**src/rtl/lfsr_scrambler_n_pkg.sv**
```systemverilog
// Shared constants and helpers for the additive LFSR scrambler.
// Tap masks are Galois feedback values applied after a right shift.
package scrambler_pkg;

    localparam logic [3:0]  TAPS_W4  = 4'h9;
    localparam logic [7:0]  TAPS_W8  = 8'hB8;
    localparam logic [15:0] TAPS_W16 = 16'hB400;

    // Bits needed to count 0..depth inclusive.
    function automatic int occ_w(input int depth);
        return $clog2(depth + 1);
    endfunction

endpackage

```
**src/rtl/lfsr_scrambler_n_if.sv**
```systemverilog
// Method-style EN_/RDY_ bundle for the scrambler.
// The master drives strobes and data; the slave is the scrambler itself.
interface lfsr_scrambler_n_if #(
    parameter int WIDTH = 8,
    parameter int DEPTH = 4
);
    import scrambler_pkg::*;

    localparam int OCC_W = occ_w(DEPTH);

    logic [WIDTH-1:0] in_data;
    logic             EN_in;
    logic             RDY_in;
    logic [WIDTH-1:0] seed_value;
    logic             EN_seed;
    logic             RDY_seed;
    logic             EN_out;
    logic [WIDTH-1:0] out;
    logic             RDY_out;
    logic [OCC_W-1:0] occupancy;

    modport master (
        output in_data, EN_in, seed_value, EN_seed, EN_out,
        input  RDY_in, RDY_seed, out, RDY_out, occupancy
    );

    modport slave (
        input  in_data, EN_in, seed_value, EN_seed, EN_out,
        output RDY_in, RDY_seed, out, RDY_out, occupancy
    );

endinterface

```
**src/rtl/lfsr_scrambler_n_fifo.sv**
```systemverilog
// Synchronous FIFO buffering words ahead of the scrambler XOR.
// Full/empty come from the occupancy counter; strobes at full/empty are dropped.
module scrambler_fifo
    import scrambler_pkg::*;
#(
    parameter int WIDTH = 8,
    parameter int DEPTH = 4
) (
    input  logic                      CLK,
    input  logic                      RST_N,
    input  logic                      enq,
    input  logic [WIDTH-1:0]          enq_data,
    input  logic                      deq,
    output logic [WIDTH-1:0]          head,
    output logic                      full,
    output logic                      empty,
    output logic [occ_w(DEPTH)-1:0]   count
);

    localparam int OCC_W = occ_w(DEPTH);
    localparam int PTR_W = $clog2(DEPTH);
    localparam logic [OCC_W-1:0] OCC_ONE  = OCC_W'(1);
    localparam logic [OCC_W-1:0] OCC_FULL = OCC_W'(DEPTH);
    localparam logic [PTR_W-1:0] PTR_ONE  = PTR_W'(1);

    logic [WIDTH-1:0] mem [DEPTH];
    logic [PTR_W-1:0] wr_ptr;
    logic [PTR_W-1:0] rd_ptr;
    logic             enq_ok;
    logic             deq_ok;

    assign full   = (count == OCC_FULL);
    assign empty  = (count == '0);
    assign enq_ok = enq & ~full;
    assign deq_ok = deq & ~empty;
    assign head   = mem[rd_ptr];

    always_ff @(posedge CLK) begin
        if (!RST_N) begin
            wr_ptr <= '0;
            rd_ptr <= '0;
            count  <= '0;
        end else begin
            if (enq_ok) wr_ptr <= wr_ptr + PTR_ONE;
            if (deq_ok) rd_ptr <= rd_ptr + PTR_ONE;
            case ({enq_ok, deq_ok})
                2'b10:   count <= count + OCC_ONE;
                2'b01:   count <= count - OCC_ONE;
                default: count <= count;
            endcase
        end
    end

    // Storage carries no reset: stale words are unreachable once pointers clear.
    always_ff @(posedge CLK) begin
        if (enq_ok) mem[wr_ptr] <= enq_data;
    end

endmodule

```
**src/rtl/lfsr_scrambler_n.sv**
```systemverilog
// Additive scrambler: FIFO head XOR Galois LFSR, LFSR steps on each accepted pop.
// The same block with the same seed descrambles its own output.
module lfsr_scrambler_n
    import scrambler_pkg::*;
#(
    parameter int               WIDTH    = 8,
    parameter logic [WIDTH-1:0] TAPS     = TAPS_W8,
    parameter int               DEPTH    = 4,
    parameter logic [WIDTH-1:0] SEED_RST = WIDTH'(1)
) (
    input logic             CLK,
    input logic             RST_N,
    lfsr_scrambler_n_if.slave bus
);

    logic [WIDTH-1:0]        lfsr;
    logic [WIDTH-1:0]        head;
    logic                    full;
    logic                    empty;
    logic [occ_w(DEPTH)-1:0] count;
    logic                    deq_ok;

    function automatic logic [WIDTH-1:0] lfsr_next(input logic [WIDTH-1:0] s);
        return s[0] ? ((s >> 1) ^ TAPS) : (s >> 1);
    endfunction

    // A zero seed would lock the LFSR at zero forever, so fall back to the reset seed.
    function automatic logic [WIDTH-1:0] seed_sel(input logic [WIDTH-1:0] s);
        return (s == '0) ? SEED_RST : s;
    endfunction

    scrambler_fifo #(
        .WIDTH (WIDTH),
        .DEPTH (DEPTH)
    ) u_fifo (
        .CLK      (CLK),
        .RST_N    (RST_N),
        .enq      (bus.EN_in),
        .enq_data (bus.in_data),
        .deq      (bus.EN_out),
        .head     (head),
        .full     (full),
        .empty    (empty),
        .count    (count)
    );

    assign deq_ok = bus.EN_out & ~empty;

    always_ff @(posedge CLK) begin
        if (!RST_N)            lfsr <= SEED_RST;
        else if (bus.EN_seed)  lfsr <= seed_sel(bus.seed_value);
        else if (deq_ok)       lfsr <= lfsr_next(lfsr);
    end

    assign bus.out       = empty ? '0 : (head ^ lfsr);
    assign bus.RDY_in    = ~full;
    assign bus.RDY_out   = ~empty;
    assign bus.RDY_seed  = 1'b1;
    assign bus.occupancy = count;

endmodule

```
**src/flat_wrapper.sv**
```systemverilog
// flat-port wrapper written by rule: the top's interface ports become plain ports
module lfsr_scrambler_n_flat import scrambler_pkg::*;
#(
    parameter int               WIDTH    = 8,
    parameter logic [WIDTH-1:0] TAPS     = TAPS_W8,
    parameter int               DEPTH    = 4,
    parameter logic [WIDTH-1:0] SEED_RST = WIDTH'(1)
)
  (CLK, RST_N, bus_in_data, bus_EN_in, bus_seed_value, bus_EN_seed, bus_EN_out, bus_RDY_in, bus_RDY_seed, bus_out, bus_RDY_out, bus_occupancy);
  lfsr_scrambler_n_if #(.WIDTH(WIDTH), .DEPTH(DEPTH)) bus_i ();
  input logic CLK;
  input logic RST_N;
  input wire logic [$bits(bus_i.in_data)-1:0] bus_in_data;
  input wire logic [$bits(bus_i.EN_in)-1:0] bus_EN_in;
  input wire logic [$bits(bus_i.seed_value)-1:0] bus_seed_value;
  input wire logic [$bits(bus_i.EN_seed)-1:0] bus_EN_seed;
  input wire logic [$bits(bus_i.EN_out)-1:0] bus_EN_out;
  output wire logic [$bits(bus_i.RDY_in)-1:0] bus_RDY_in;
  output wire logic [$bits(bus_i.RDY_seed)-1:0] bus_RDY_seed;
  output wire logic [$bits(bus_i.out)-1:0] bus_out;
  output wire logic [$bits(bus_i.RDY_out)-1:0] bus_RDY_out;
  output wire logic [$bits(bus_i.occupancy)-1:0] bus_occupancy;
  assign bus_i.in_data = bus_in_data;
  assign bus_i.EN_in = bus_EN_in;
  assign bus_i.seed_value = bus_seed_value;
  assign bus_i.EN_seed = bus_EN_seed;
  assign bus_i.EN_out = bus_EN_out;
  assign bus_RDY_in = bus_i.RDY_in;
  assign bus_RDY_seed = bus_i.RDY_seed;
  assign bus_out = bus_i.out;
  assign bus_RDY_out = bus_i.RDY_out;
  assign bus_occupancy = bus_i.occupancy;
  lfsr_scrambler_n #(.WIDTH(WIDTH), .TAPS(TAPS), .DEPTH(DEPTH), .SEED_RST(SEED_RST)) u_core (.CLK(CLK), .RST_N(RST_N), .bus(bus_i));
endmodule
```
**config.mk**
```make
export PLATFORM = ihp-sg13g2
export DESIGN_NAME = lfsr_scrambler_n_flat
export DESIGN_NICKNAME = d
export VERILOG_FILES = /design/src/rtl/lfsr_scrambler_n_pkg.sv /design/src/rtl/lfsr_scrambler_n_if.sv /design/src/rtl/lfsr_scrambler_n_fifo.sv /design/src/rtl/lfsr_scrambler_n.sv /design/src/flat_wrapper.sv
export SDC_FILE = /design/constraint.sdc
export NUM_CORES = 1
export LEC_CHECK = 0
export BUFFER_PORTS_ARGS = -buffer_cell sg13g2_buf_4
export CELL_PAD_IN_SITES_DETAIL_PLACEMENT = 0
export CELL_PAD_IN_SITES_GLOBAL_PLACEMENT = 1
export CORE_AREA = 25 25 101 160
export DETAILED_ROUTE_END_ITERATION = 16
export DIE_AREA = 0 0 126 185
export GPL_ROUTABILITY_DRIVEN = 0
export PLACE_DENSITY_LB_ADDON = 0.1
export SETUP_SLACK_MARGIN = 0.3
export SLEW_MARGIN = 20
export SYNTH_ARGS = -nofsm -noshare
export SYNTH_HDL_FRONTEND = slang
export SYNTH_SLANG_ARGS = --single-unit
```
**constraint.sdc**
```tcl
create_clock -name CLK -period 1.32 [get_ports CLK]
set_clock_uncertainty 0.05 [all_clocks]
set_input_delay 0.066 -clock CLK [delete_from_list [all_inputs] [get_ports CLK]]
set_output_delay 0.066 -clock CLK [all_outputs]
set_load 0.005 [all_outputs]
```
==> run_results.csv, run 1 <==
group,metric,value,unit
setup_path,path_delay_family,"multiplexers",
setup_path,cp_num_buf_inv,2,
grt,grt_usage,4.789,%
drt,first_pass_iters,4,
clocking,clk_pin_slew_worst_paths,0.05,ns
synthesis,cell_area_after_synthesis,4367,µm²
die,design.core.area,9970,µm²
timing,layout_worst_path_cycle_share,89.33,%
synthesis,synth_seq_area_share,54.97,%
clocking,clock_tree.root_cell,"buf_4",
grt,use_metal4,0,%
die,die_width,126,µm
timing,final.min_clock_period,1.179,ns
setup_path,worst-path-max-fanout,8,
die,top_level_ports,35,
flow_run,max_cap_violations,0,
drt,drc,0,
run_status,run_status,"finished clean",
grt,globalRoutemetal2Util,13.03,%
final_layout,layout-drive-gt1-share,20.06,%
power,worst_ir_drop_vdd,3.446,mV
drt,wire_per_inst,23.80,µm
synthesis,cell_taking_the_most_area_after_synthesis,"dfrbpq_1",
setup_path,critPathSlowestCell,"mux4_1",
setup_path,critical_path.startpoint_type,"flip-flop",
synthesis,parity_gate_share_of_the_synthesized_area_counting_xor_and_xnor_cells,4.986,%
clocking,cts-buffers-inserted,9,
power,post-layout-total-power,3746,µW
final_layout,area_growth_syn_to_layout,35.73,%
synthesis,share_of_the_synthesized_area_in_compound_gates_ao_oa_aoi_oai,3.613,%
grt,gr-total-overflow,0,
timing,worstMarginPinSlew,0.1939,ns
synthesis,synth.ff_latch_count,49,
timing,finalSetupViolCount,0,
grt,vias_in_the_first_global_route,1822,
clocking,cts_tree,"done",
setup_path,timing.critical_path.required,1.20,ns
synthesis,synth_top_area_share,54.97,%
clocking,worst_skew_pair.late_latency,0.23,ns
timing,hold_ws,0.01151,ns
die,die-area,23310,µm²
clocking,clockBufferDepth,2,
place,portBuffers,33,
grt,groute.layer.metal3.usage,6.863,%
die,floorplan.initialDensity,43.80,%
die,die_h,185,µm
clocking,cts_htree_levels,3,
power,powerDensity,632.0,nW/µm²
grt,antenna_found_initial,0,
final_layout,finish.net_count,350,
synthesis,synth_cells,200,
synthesis,synthTopCellsByArea,"dfrbpq_1, mux2_1, mux4_1",
timing,timing.max_slew.rel_slack,92.27,%
drt,vias,1779,
synthesis,postSynthAreaPerCell,21.84,µm²
synthesis,yosys.cell_types.count,29,
synthesis,synth-warning-count,1,
grt,grt_start_max_net_pins,9,
synthesis,combinational_family_with_the_most_area_after_synthesis,"multiplexers",
timing,fin_ws,0.1408,ns
timing,fanout_violations,0,
drt,route.antenna.remaining_nets,0,
drt,drt_first_iter_violations,101,
timing,rsz_0062_raised_after_global_routing,"yes",
die,floorplan.rows,35,
setup_path,crit_path_end_kind,"primary output",
setup_path,crit_path_cell_trace,"buf_16 > mux4_1 > xnor2_1 > nor2_1 > buf_4",
hold_path,min_path_type,"primary input to flip-flop",
synthesis,synth_simple_gate_area_share,12.51,%
timing,hold_violations,0,
setup_path,critical_path_arrival,1.06,ns
setup_path,classification_of_the_worst_setup_path,"flip-flop to primary output",
drt,post_drt_via_cell_ratio,5.326,
synthesis,synthMuxAreaShare,20.69,%
grt,top_usage_layer,"Metal2",
timing,timing.fmax,848.0,MHz
grt,grt_pass1_wl,12.02,mm
timing,max_slew_violation_count,0,
die,floorplan.tapcells,0,
place,dp_worst_setup_slack,0.1065,ns
power,p_leak,0.2890,µW
place,post-dp-hpwl,5.841,mm
setup_path,critical-path-max-stage-delay,0.25,ns
drt,totalWireLength,7.950,mm
timing,tns,0,ns
final_layout,antenna_cells_inserted,0,
clocking,cts.sink_count,49,
[layout make-up]
| class | count | area [µm²] |
|---|---|---|
| Clock buffer | 9 | 130.6 |
| Clock inverter | 7 | 38.10 |
| Fill cell | 535 | 4042 |
| Inverter | 6 | 38.10 |
| Multi-Input combinational cell | 133 | 1860 |
| Sequential cell | 49 | 2410 |
| Tie cell | 50 | 362.9 |
| Timing Repair Buffer | 80 | 1089 |
[per-stage QoR]
stage | cell area [µm²] | std cells | util [%]
2_1_floorplan | 4728 | 249 | -
3_3_place_gp | 5211 | 283 | 52.27
3_5_place_dp | 5211 | 283 | 52.27
4_1_cts | 5717 | 320 | 57.34
5_1_grt | 5928 | 334 | 59.45
6_report | 5928 | 334 | 59.45
[cell families after synthesis]
group,after synthesis
other,1
muxes,41
and+or+nand+nor,61
buffers and inverters,17
xor gates and xnor gates,15
AOI/OAI and AO/OA,16
DFF,49
[sequential cells by signal (all words and copies together) (netlist names), named ones only]
register	cells
u_core.lfsr	8
u_core.u_fifo.rd_ptr	2
u_core.u_fifo.count	3
u_core.u_fifo.mem	32
u_core.u_fifo.wr_ptr	2
[repair_timing]
| action | 4_1_cts | 5_1_grt |
|---|---|---|
| endpoints found under the hold margin | 36 | 4 |
| resized for setup | 11 | 10 |
| setup buffers | 9 | 10 |
| setup endpoints to repair | 44 | 49 |
| pin swaps | 4 | 7 |
| hold buffers | 12 | 4 |
[cells in the final DEF, fill, tap and decap left out]
cell and count:
nand3_1 13, buf_1 21, a21oi_1 5, nand2_1 2
mux2_1 33, nand2b_1 3, nor3_2 5, mux4_1 8
nor2_1 16, nor2b_1 2, and3_1 1, dfrbpq_2 5
nand2_2 1, buf_16 1, xor2_1 4, dfrbpq_1 44
inv_4 1, a21oi_2 1, buf_4 44, buf_8 4
dlygate4sd3_1 16, nor2_2 1, nor3_1 10, o21ai_1 7
nand3b_1 2, and2_2 1, buf_2 3, nand4_1 3
nor4_1 1, inv_1 12, xnor2_1 11, tiehi 50
a21o_1 1, a22oi_1 2
[metal layers]
| metal | up-vias | wire length, µm | part of all wire (%) |
|---|---|---|---|
| Metal4 | 2 | 45 | 0.57 |
| Metal3 | 14 | 3259 | 41 |
| Metal5 | - | 7 | 0.088 |
| Metal2 | 786 | 4637 | 58 |
| Metal1 | 977 | - | - |
[report_power, final]
| group | switching [µW] | internal (µW) |
|---|---|---|
| logic | 213 | 407 |
| clock network | 324 | 267 |
| registers | 120 | 2410 |
| total | 658 | 3090 |
[worst min-delay path, delay by kind of cell]
family / cells / cell delay (ns)
buffers and inverters: 1 / 0.06
and+or+nand+nor: 2 / 0.12
[Yosys cell counts (all sizes together)]
master / instances
nand4: 3
xnor2: 11
mux2: 33
a21oi: 6
nor2b: 2
buf: 11
and3: 1
nand2: 3
dfrbpq: 49
inv: 6
and2: 1
tiehi: 1
mux4: 8
a22oi: 2
nand3: 13
nor4: 1
a21o: 1
nor2: 17
xor2: 4
nand2b: 3
nor3: 15
o21ai: 7
nand3b: 2
[path summary, 6_finish.rpt]
check	from	end	slack, ns	cells after the start
setup / recovery	flip-flop	bus_out[3]	0.14	5
setup reg to reg	u_core.u_fifo.count[2]	u_core.u_fifo.mem[1][6]	0.27	6
hold reg to reg	u_core.u_fifo.mem[0][0]	u_core.u_fifo.mem[0][0]	0.27	1
hold / removal	bus_seed_value[3]	u_core.lfsr[3]	0.01	3
Power figures use the tool's default switching activity.
==> run 2: changes to the inputs <==
Settings changed: CORE_AREA 25 25 101 160 to 18 18 118 121, DIE_AREA 0 0 126 185 to 0 0 136 139.
==> run 2 against run 1 <==
- setup slack improved by 0.0081 ns
- count of clock-buffer cells in the layout did not move
- critical path depth did not move
- global-route usage rose by 0.86 points
- worst hold slack improved by 0.0085 ns
- final cell count fell by 1.2%
- routed wire length fell by 6.6%
- total power rose by 0.80%
- utilization fell by 0.71 points
- cell area rose by 0.49%
- fmax rose by 0.69%
- critical path type unchanged
- largest power group unchanged
==> run_results.csv, run 2 (same netlist as run 1, synthesis figures left out) <==
group,metric,value,unit
drt,metal4_length,74,µm
grt,grt_start_max_net_pins,9,
timing,finalSetupViolCount,0,
setup_path,timing.critical_path.required,1.20,ns
setup_path,critical-path-max-stage-delay,0.25,ns
timing,layout_worst_path_cycle_share,88.72,%
timing,hold_violations,0,
power,worst_ir_drop_vdd,4.187,mV
die,floorplan.initialDensity,43.07,%
setup_path,crit_path_cell_trace,"buf_16 > mux4_1 > xnor2_1 > nor2_1 > buf_4",
grt,antenna_found_initial,0,
setup_path,critical_path.startpoint_type,"flip-flop",
clocking,clk_pin_slew_worst_paths,0.05,ns
place,dpl_cell_area,5193,µm²
setup_path,worst-path-max-fanout,8,
clocking,clockBufferDepth,2,
run_status,run_status,"finished clean",
timing,rsz_0062_raised_after_global_routing,"yes",
final_layout,mostFrequentLayoutCell,"tiehi",
final_layout,layout-drive-gt1-share,23.03,%
setup_path,critical_path_arrival,1.06,ns
final_layout,filler_instances,538,
place,post-dp-hpwl,5.352,mm
final_layout,antenna_cells_inserted,0,
grt,grt_usage,5.648,%
grt,grt_pass1_wl,11.66,mm
final_layout,regMostFlops,"u_core.u_fifo.mem",
setup_path,crit_path_end_kind,"primary output",
hold_path,min_path_type,"primary input to flip-flop",
final_layout,finish.net_count,346,
final_layout,top_registers,"u_core.u_fifo.mem (32), u_core.lfsr (8), u_core.u_fifo.count (3)",
clocking,cts-buffers-inserted,9,
timing,hold_ws,0.02005,ns
drt,dr_wl_metal3,3.415,mm
drt,metal2_length,3.933,mm
final_layout,layout.cells.non_filler,330,
clocking,worst_skew_pair.late_latency,0.23,ns
grt,vias_in_the_first_global_route,1856,
drt,post_drt_via_cell_ratio,5.270,
drt,route.antenna.remaining_nets,0,
final_layout,largest_register_ff_count,32,
place,count_of_placed_standard_cells_including_taps,281,
clocking,cts_htree_levels,3,
die,design.core.area,10140,µm²
timing,max_slew_violation_count,0,
final_layout,area_growth_syn_to_layout,36.39,%
clocking,clock_tree.root_cell,"buf_4",
drt,wire_per_inst,22.49,µm
grt,gr-total-overflow,0,
clocking,cts.sink_count,49,
timing,final.min_clock_period,1.171,ns
final_layout,final_area,5957,µm²
timing,worstMarginPinSlew,0.1770,ns
drt,drc,0,
setup_path,critPathSlowestCell,"mux4_1",
die,die-area,18900,µm²
die,die_h,139,µm
timing,fanout_violations,0,
flow_run,max_cap_violations,0,
final_layout,most_used_cells_in_the_layout_excluding_fill_and_tap_cells,"tiehi, dfrbpq_1, buf_4, mux2_1, nor2_1",
timing,timing.max_slew.rel_slack,92.94,%
clocking,cts_tree,"done",
power,powerDensity,634.0,nW/µm²
die,floorplan.rows,27,
die,top_level_ports,35,
setup_path,classification_of_the_worst_setup_path,"flip-flop to primary output",
die,floorplan.tapcells,0,
drt,vias,1739,
power,p_leak,0.3026,µW
drt,first_pass_iters,4,
drt,totalWireLength,7.423,mm
timing,timing.fmax,853.9,MHz
timing,tns,0,ns
place,portBuffers,33,
die,die_width,136,µm
drt,drt_first_iter_violations,54,
## run 2: critical path, delay by kind of cell (launching register included)
family / cells / cell delay (ns)
xor+xnor: 1 / 0.10
mux: 1 / 0.25
flops: 1 / 0.21
simple gates: 1 / 0.07
buf+inv: 2 / 0.19
## run 2: final timing paths
kind	start	to	slack [ns]	cells after the start
max reg2reg	u_core.u_fifo.count[1]	flip-flop	0.27	8
max	flip-flop	bus_out[3]	0.15	5
min	bus_EN_seed	u_core.lfsr[4]	0.02	3
min reg2reg	u_core.u_fifo.mem[2][7]	u_core.u_fifo.mem[2][7]	0.27	1
## run 2: metrics by stage
step | worst slack [ns] | util (%) | power (µW)
after global placement | 0.04499 | 51.21 | 3103
after floorplan | 0.2967 | - | 2908
final | 0.1489 | 58.74 | 3776
after detailed placement | 0.01637 | 51.21 | 3108
after CTS | 0.09957 | 56.72 | 3764
after global routing | 0.04986 | 58.74 | 3952
## run 2: report_power, final
| group | switching (µW) | total, µW | internal, µW |
|---|---|---|---|
| Combinational | 217 | 645 | 428 |
| Sequential | 119 | 2530 | 2410 |
| Clock | 331 | 599 | 267 |
| Total | 667 | 3780 | 3110 |
## run 2: final cells by class
class / count / area (µm²) / area share, %
Tie cell: 50 / 362.9 / 6.092
Clock buffer: 9 / 130.6 / 2.193
Inverter: 6 / 45.36 / 0.7615
Multi-Input combinational cell: 133 / 1871 / 31.40
Sequential cell: 49 / 2410 / 40.45
Timing Repair Buffer: 76 / 1100 / 18.46
Clock inverter: 7 / 38.10 / 0.6397
## run 2: repair_timing
item	4_1_cts	5_1_grt
pin swaps	4	15
setup buffers	11	8
hold buffers	14	0
gates resized for setup	15	21
endpoints found under the hold margin	38	0
setup endpoints to repair	51	54
## run 2: per-layer routing
| metal | vias up | share of wire, % | GRT usage (%) |
|---|---|---|---|
| Metal1 | 962 | - | - |
| Metal2 | 758 | 53 | 13.85 |
| Metal3 | 19 | 46 | 9.159 |
| Metal4 | 0 | 1.0 | 0 |
| Metal5 | - | 0 | 0 |
==> run 3: changes to the inputs <==
--- a/config.mk
+++ b/config.mk
@@ -8,8 +8,8 @@
 export BUFFER_PORTS_ARGS = -buffer_cell sg13g2_buf_4
 export CELL_PAD_IN_SITES_DETAIL_PLACEMENT = 0
-export CELL_PAD_IN_SITES_GLOBAL_PLACEMENT = 1
-export CORE_AREA = 18 18 118 121
+export CELL_PAD_IN_SITES_GLOBAL_PLACEMENT = 2
+export CORE_AREA = 18 18 123 126
 export DETAILED_ROUTE_END_ITERATION = 16
-export DIE_AREA = 0 0 136 139
+export DIE_AREA = 0 0 141 144
 export GPL_ROUTABILITY_DRIVEN = 0
 export PLACE_DENSITY_LB_ADDON = 0.1
==> constraint.sdc (replaced) <==
create_clock -name CLK -period 1.32 [get_ports CLK]
set_clock_uncertainty 0.05 [all_clocks]
set_input_delay 0.264 -clock CLK [delete_from_list [all_inputs] [get_ports CLK]]
set_output_delay 0.264 -clock CLK [all_outputs]
set_load 0.005 [all_outputs]
==> run 3 against run 2 <==
- the flow now finishes with violations (negative setup slack)
- register-to-register slack got worse by 0.11 ns
- global-route usage fell by 0.30 points
- via count fell by 3.9%
- sequential share of layout area rose by 0.97 points
- count of clock-buffer cells in the layout did not move
==> run_results.csv, run 3 (same netlist as run 1, synthesis figures left out) <==
group,metric,value,unit
clocking,clock_tree.root_cell,"buf_4",
clocking,cts_hold_buf,0,
setup_path,crit_path_end_kind,"primary output",
die,top_level_ports,35,
drt,drt_first_iter_violations,46,
drt,wire_per_inst,23.90,µm
timing,tns,-0.3799,ns
timing,fin_ws,-0.06444,ns
setup_path,r2r_cells,10,
setup_path,worst-path-max-fanout,8,
final_layout,mostFrequentLayoutCell,"tiehi",
place,portBuffers,33,
drt,vias,1672,
place,count_of_placed_standard_cells_including_taps,283,
grt,grt_start_max_net_pins,9,
grt,gr-total-overflow,0,
clocking,cts_htree_levels,3,
die,floorplan.initialDensity,39.43,%
place,post-dp-hpwl,5.408,mm
die,floorplan.rows,28,
flow_run,max_cap_violations,0,
clocking,cts-buffers-inserted,9,
grt,grt_pass1_wl,12.01,mm
drt,totalWireLength,7.551,mm
run_status,violations,"negative setup slack",
setup_path,r2r-end,"u_core.lfsr[6]",
final_layout,largest_register_ff_count,32,
die,die_h,144,µm
timing,final.min_clock_period,1.384,ns
final_layout,regMostFlops,"u_core.u_fifo.mem",
final_layout,area_growth_syn_to_layout,33.11,%
power,p_leak,0.3631,µW
timing,rsz_0062_raised_after_global_routing,"yes",
run_status,run_status,"finished, violations left",
timing,timing.fmax,722.3,MHz
grt,antenna_found_initial,0,
setup_path,critical_path.startpoint_type,"flip-flop",
drt,first_pass_iters,4,
hold_path,min_path_type,"primary input to flip-flop",
setup_path,critical_path_stages,5,
setup_path,cp_num_buf_inv,2,
hold_path,holdPathEnd,"u_core.u_fifo.count[2]",
drt,drc,0,
final_layout,layout.cells.non_filler,316,
timing,layout_worst_path_cycle_share,104.9,%
power,worst_ir_drop_vdd,4.003,mV
die,design.core.area,11080,µm²
setup_path,r2r_slack,0.16,ns
setup_path,crit_path_cell_trace,"buf_8 > mux4_1 > xnor2_1 > nor2_1 > buf_4",
power,powerDensity,646.2,nW/µm²
grt,grt_usage,5.345,%
drt,post_drt_via_cell_ratio,5.291,
final_layout,layout-drive-gt1-share,24.37,%
timing,hold_violations,0,
die,die-area,20300,µm²
die,floorplan.tapcells,0,
clocking,cts_tree,"done",
hold_path,hold_path_depth,3,
final_layout,top_registers,"u_core.u_fifo.mem (32), u_core.lfsr (8), u_core.u_fifo.count (3)",
final_layout,finish.net_count,332,
final_layout,antenna_cells_inserted,0,
clocking,cts.sink_count,49,
grt,vias_in_the_first_global_route,1870,
setup_path,worst_r2r_src,"u_core.u_fifo.count[0]",
timing,worstMarginPinSlew,0.2123,ns
timing,finalSetupViolCount,8,
timing,timing.max_slew.rel_slack,91.53,%
setup_path,classification_of_the_worst_setup_path,"flip-flop to primary output",
setup_path,critical_path_arrival,1.07,ns
clocking,worst_skew_pair.late_latency,0.23,ns
setup_path,timing.critical_path.required,1.01,ns
setup_path,critical-path-max-stage-delay,0.25,ns
setup_path,path_delay_family,"multiplexers",
final_layout,most_used_cells_in_the_layout_excluding_fill_and_tap_cells,"tiehi, dfrbpq_1, buf_4, mux2_1, buf_8",
clocking,clk_pin_slew_worst_paths,0.05,ns
setup_path,critPathSlowestCell,"mux4_1",
timing,max_slew_violation_count,0,
die,die_width,141,µm
drt,route.antenna.remaining_nets,0,
hold_path,hold_start,"RST_N",
timing,fanout_violations,0,
clocking,clockBufferDepth,2,
-- run 3: cell types whose count changed in the layout (fill, tap and decap cells not counted), sizes merged --
cell         delta
dlygate4sd3    -14
-- run 3: layout make-up --
cell class,instances,area (µm²)
Multi-Input combinational cell,133,1880
Clock buffer,9,130.6
Timing Repair Buffer,62,956.2
Fill cell,634,5262
Tie cell,50,362.9
Clock inverter,7,38.10
Sequential cell,49,2408
Inverter,6,38.10
-- run 3: metrics by stage --
step | total power [µW] | hold slack, ns | util (%) | cell area (µm²) | setup WS, ns
detailed placement | 3109 | 0.2595 | 47.20 | 5227 | 0.1366
floorplan | 2909 | 0.2488 | - | 4734 | 0.3012
global route | 3935 | 0.1395 | 52.49 | 5813 | -0.1650
CTS | 3776 | 0.1376 | 51.49 | 5703 | -0.09753
finish | 3757 | 0.1515 | 52.49 | 5813 | -0.06444
global placement | 3105 | 0.2592 | 47.20 | 5227 | 0.1144
-- run 3: worst register-to-register path, stage delays in order (launching register included) --
cell and delay, ns:
dfrbpq_2 0.21, nor3_2 0.12, buf_1 0.11, buf_8 0.08
inv_4 0.03, buf_1 0.07, buf_2 0.08, nand2_2 0.07
buf_1 0.10, nor3_2 0.03, nor3_1 0.07
-- run 3: power breakdown --
group	switching (µW)	internal (µW)
Clock	337	267
Combinational	214	410
Sequential	115	2410
Total	667	3090
-- run 3: worst max path at each step --
stage	from	endpoint	slack (ns)
after floorplan	u_core.u_fifo.count[0]	u_core.lfsr[0]	0.30
after global placement	flip-flop	bus_out[4]	0.11
after detailed placement	flip-flop	bus_out[3]	0.14
after CTS	flip-flop	bus_out[4]	-0.1
after global routing	flip-flop	bus_out[7]	-0.16
final	flip-flop	bus_out[4]	-0.06
-- run 3: timing repair --
item,in CTS,in global routing
setup buffers,16,1
pin swaps,20,2
endpoints found under the setup margin,52,58
endpoints found under the hold margin,0,0
gates resized for setup,31,11
-- run 3: layer usage --
metal / wire, µm / global-route usage [%] / vias up / part of all wire (%)
Metal5: 0 / 0 / - / 0
Metal4: 25 / 0 / 0 / 0.33
Metal3: 3345 / 8.392 / 10 / 44
Metal2: 4180 / 13.51 / 726 / 55
Metal1: - / - / 936 / -
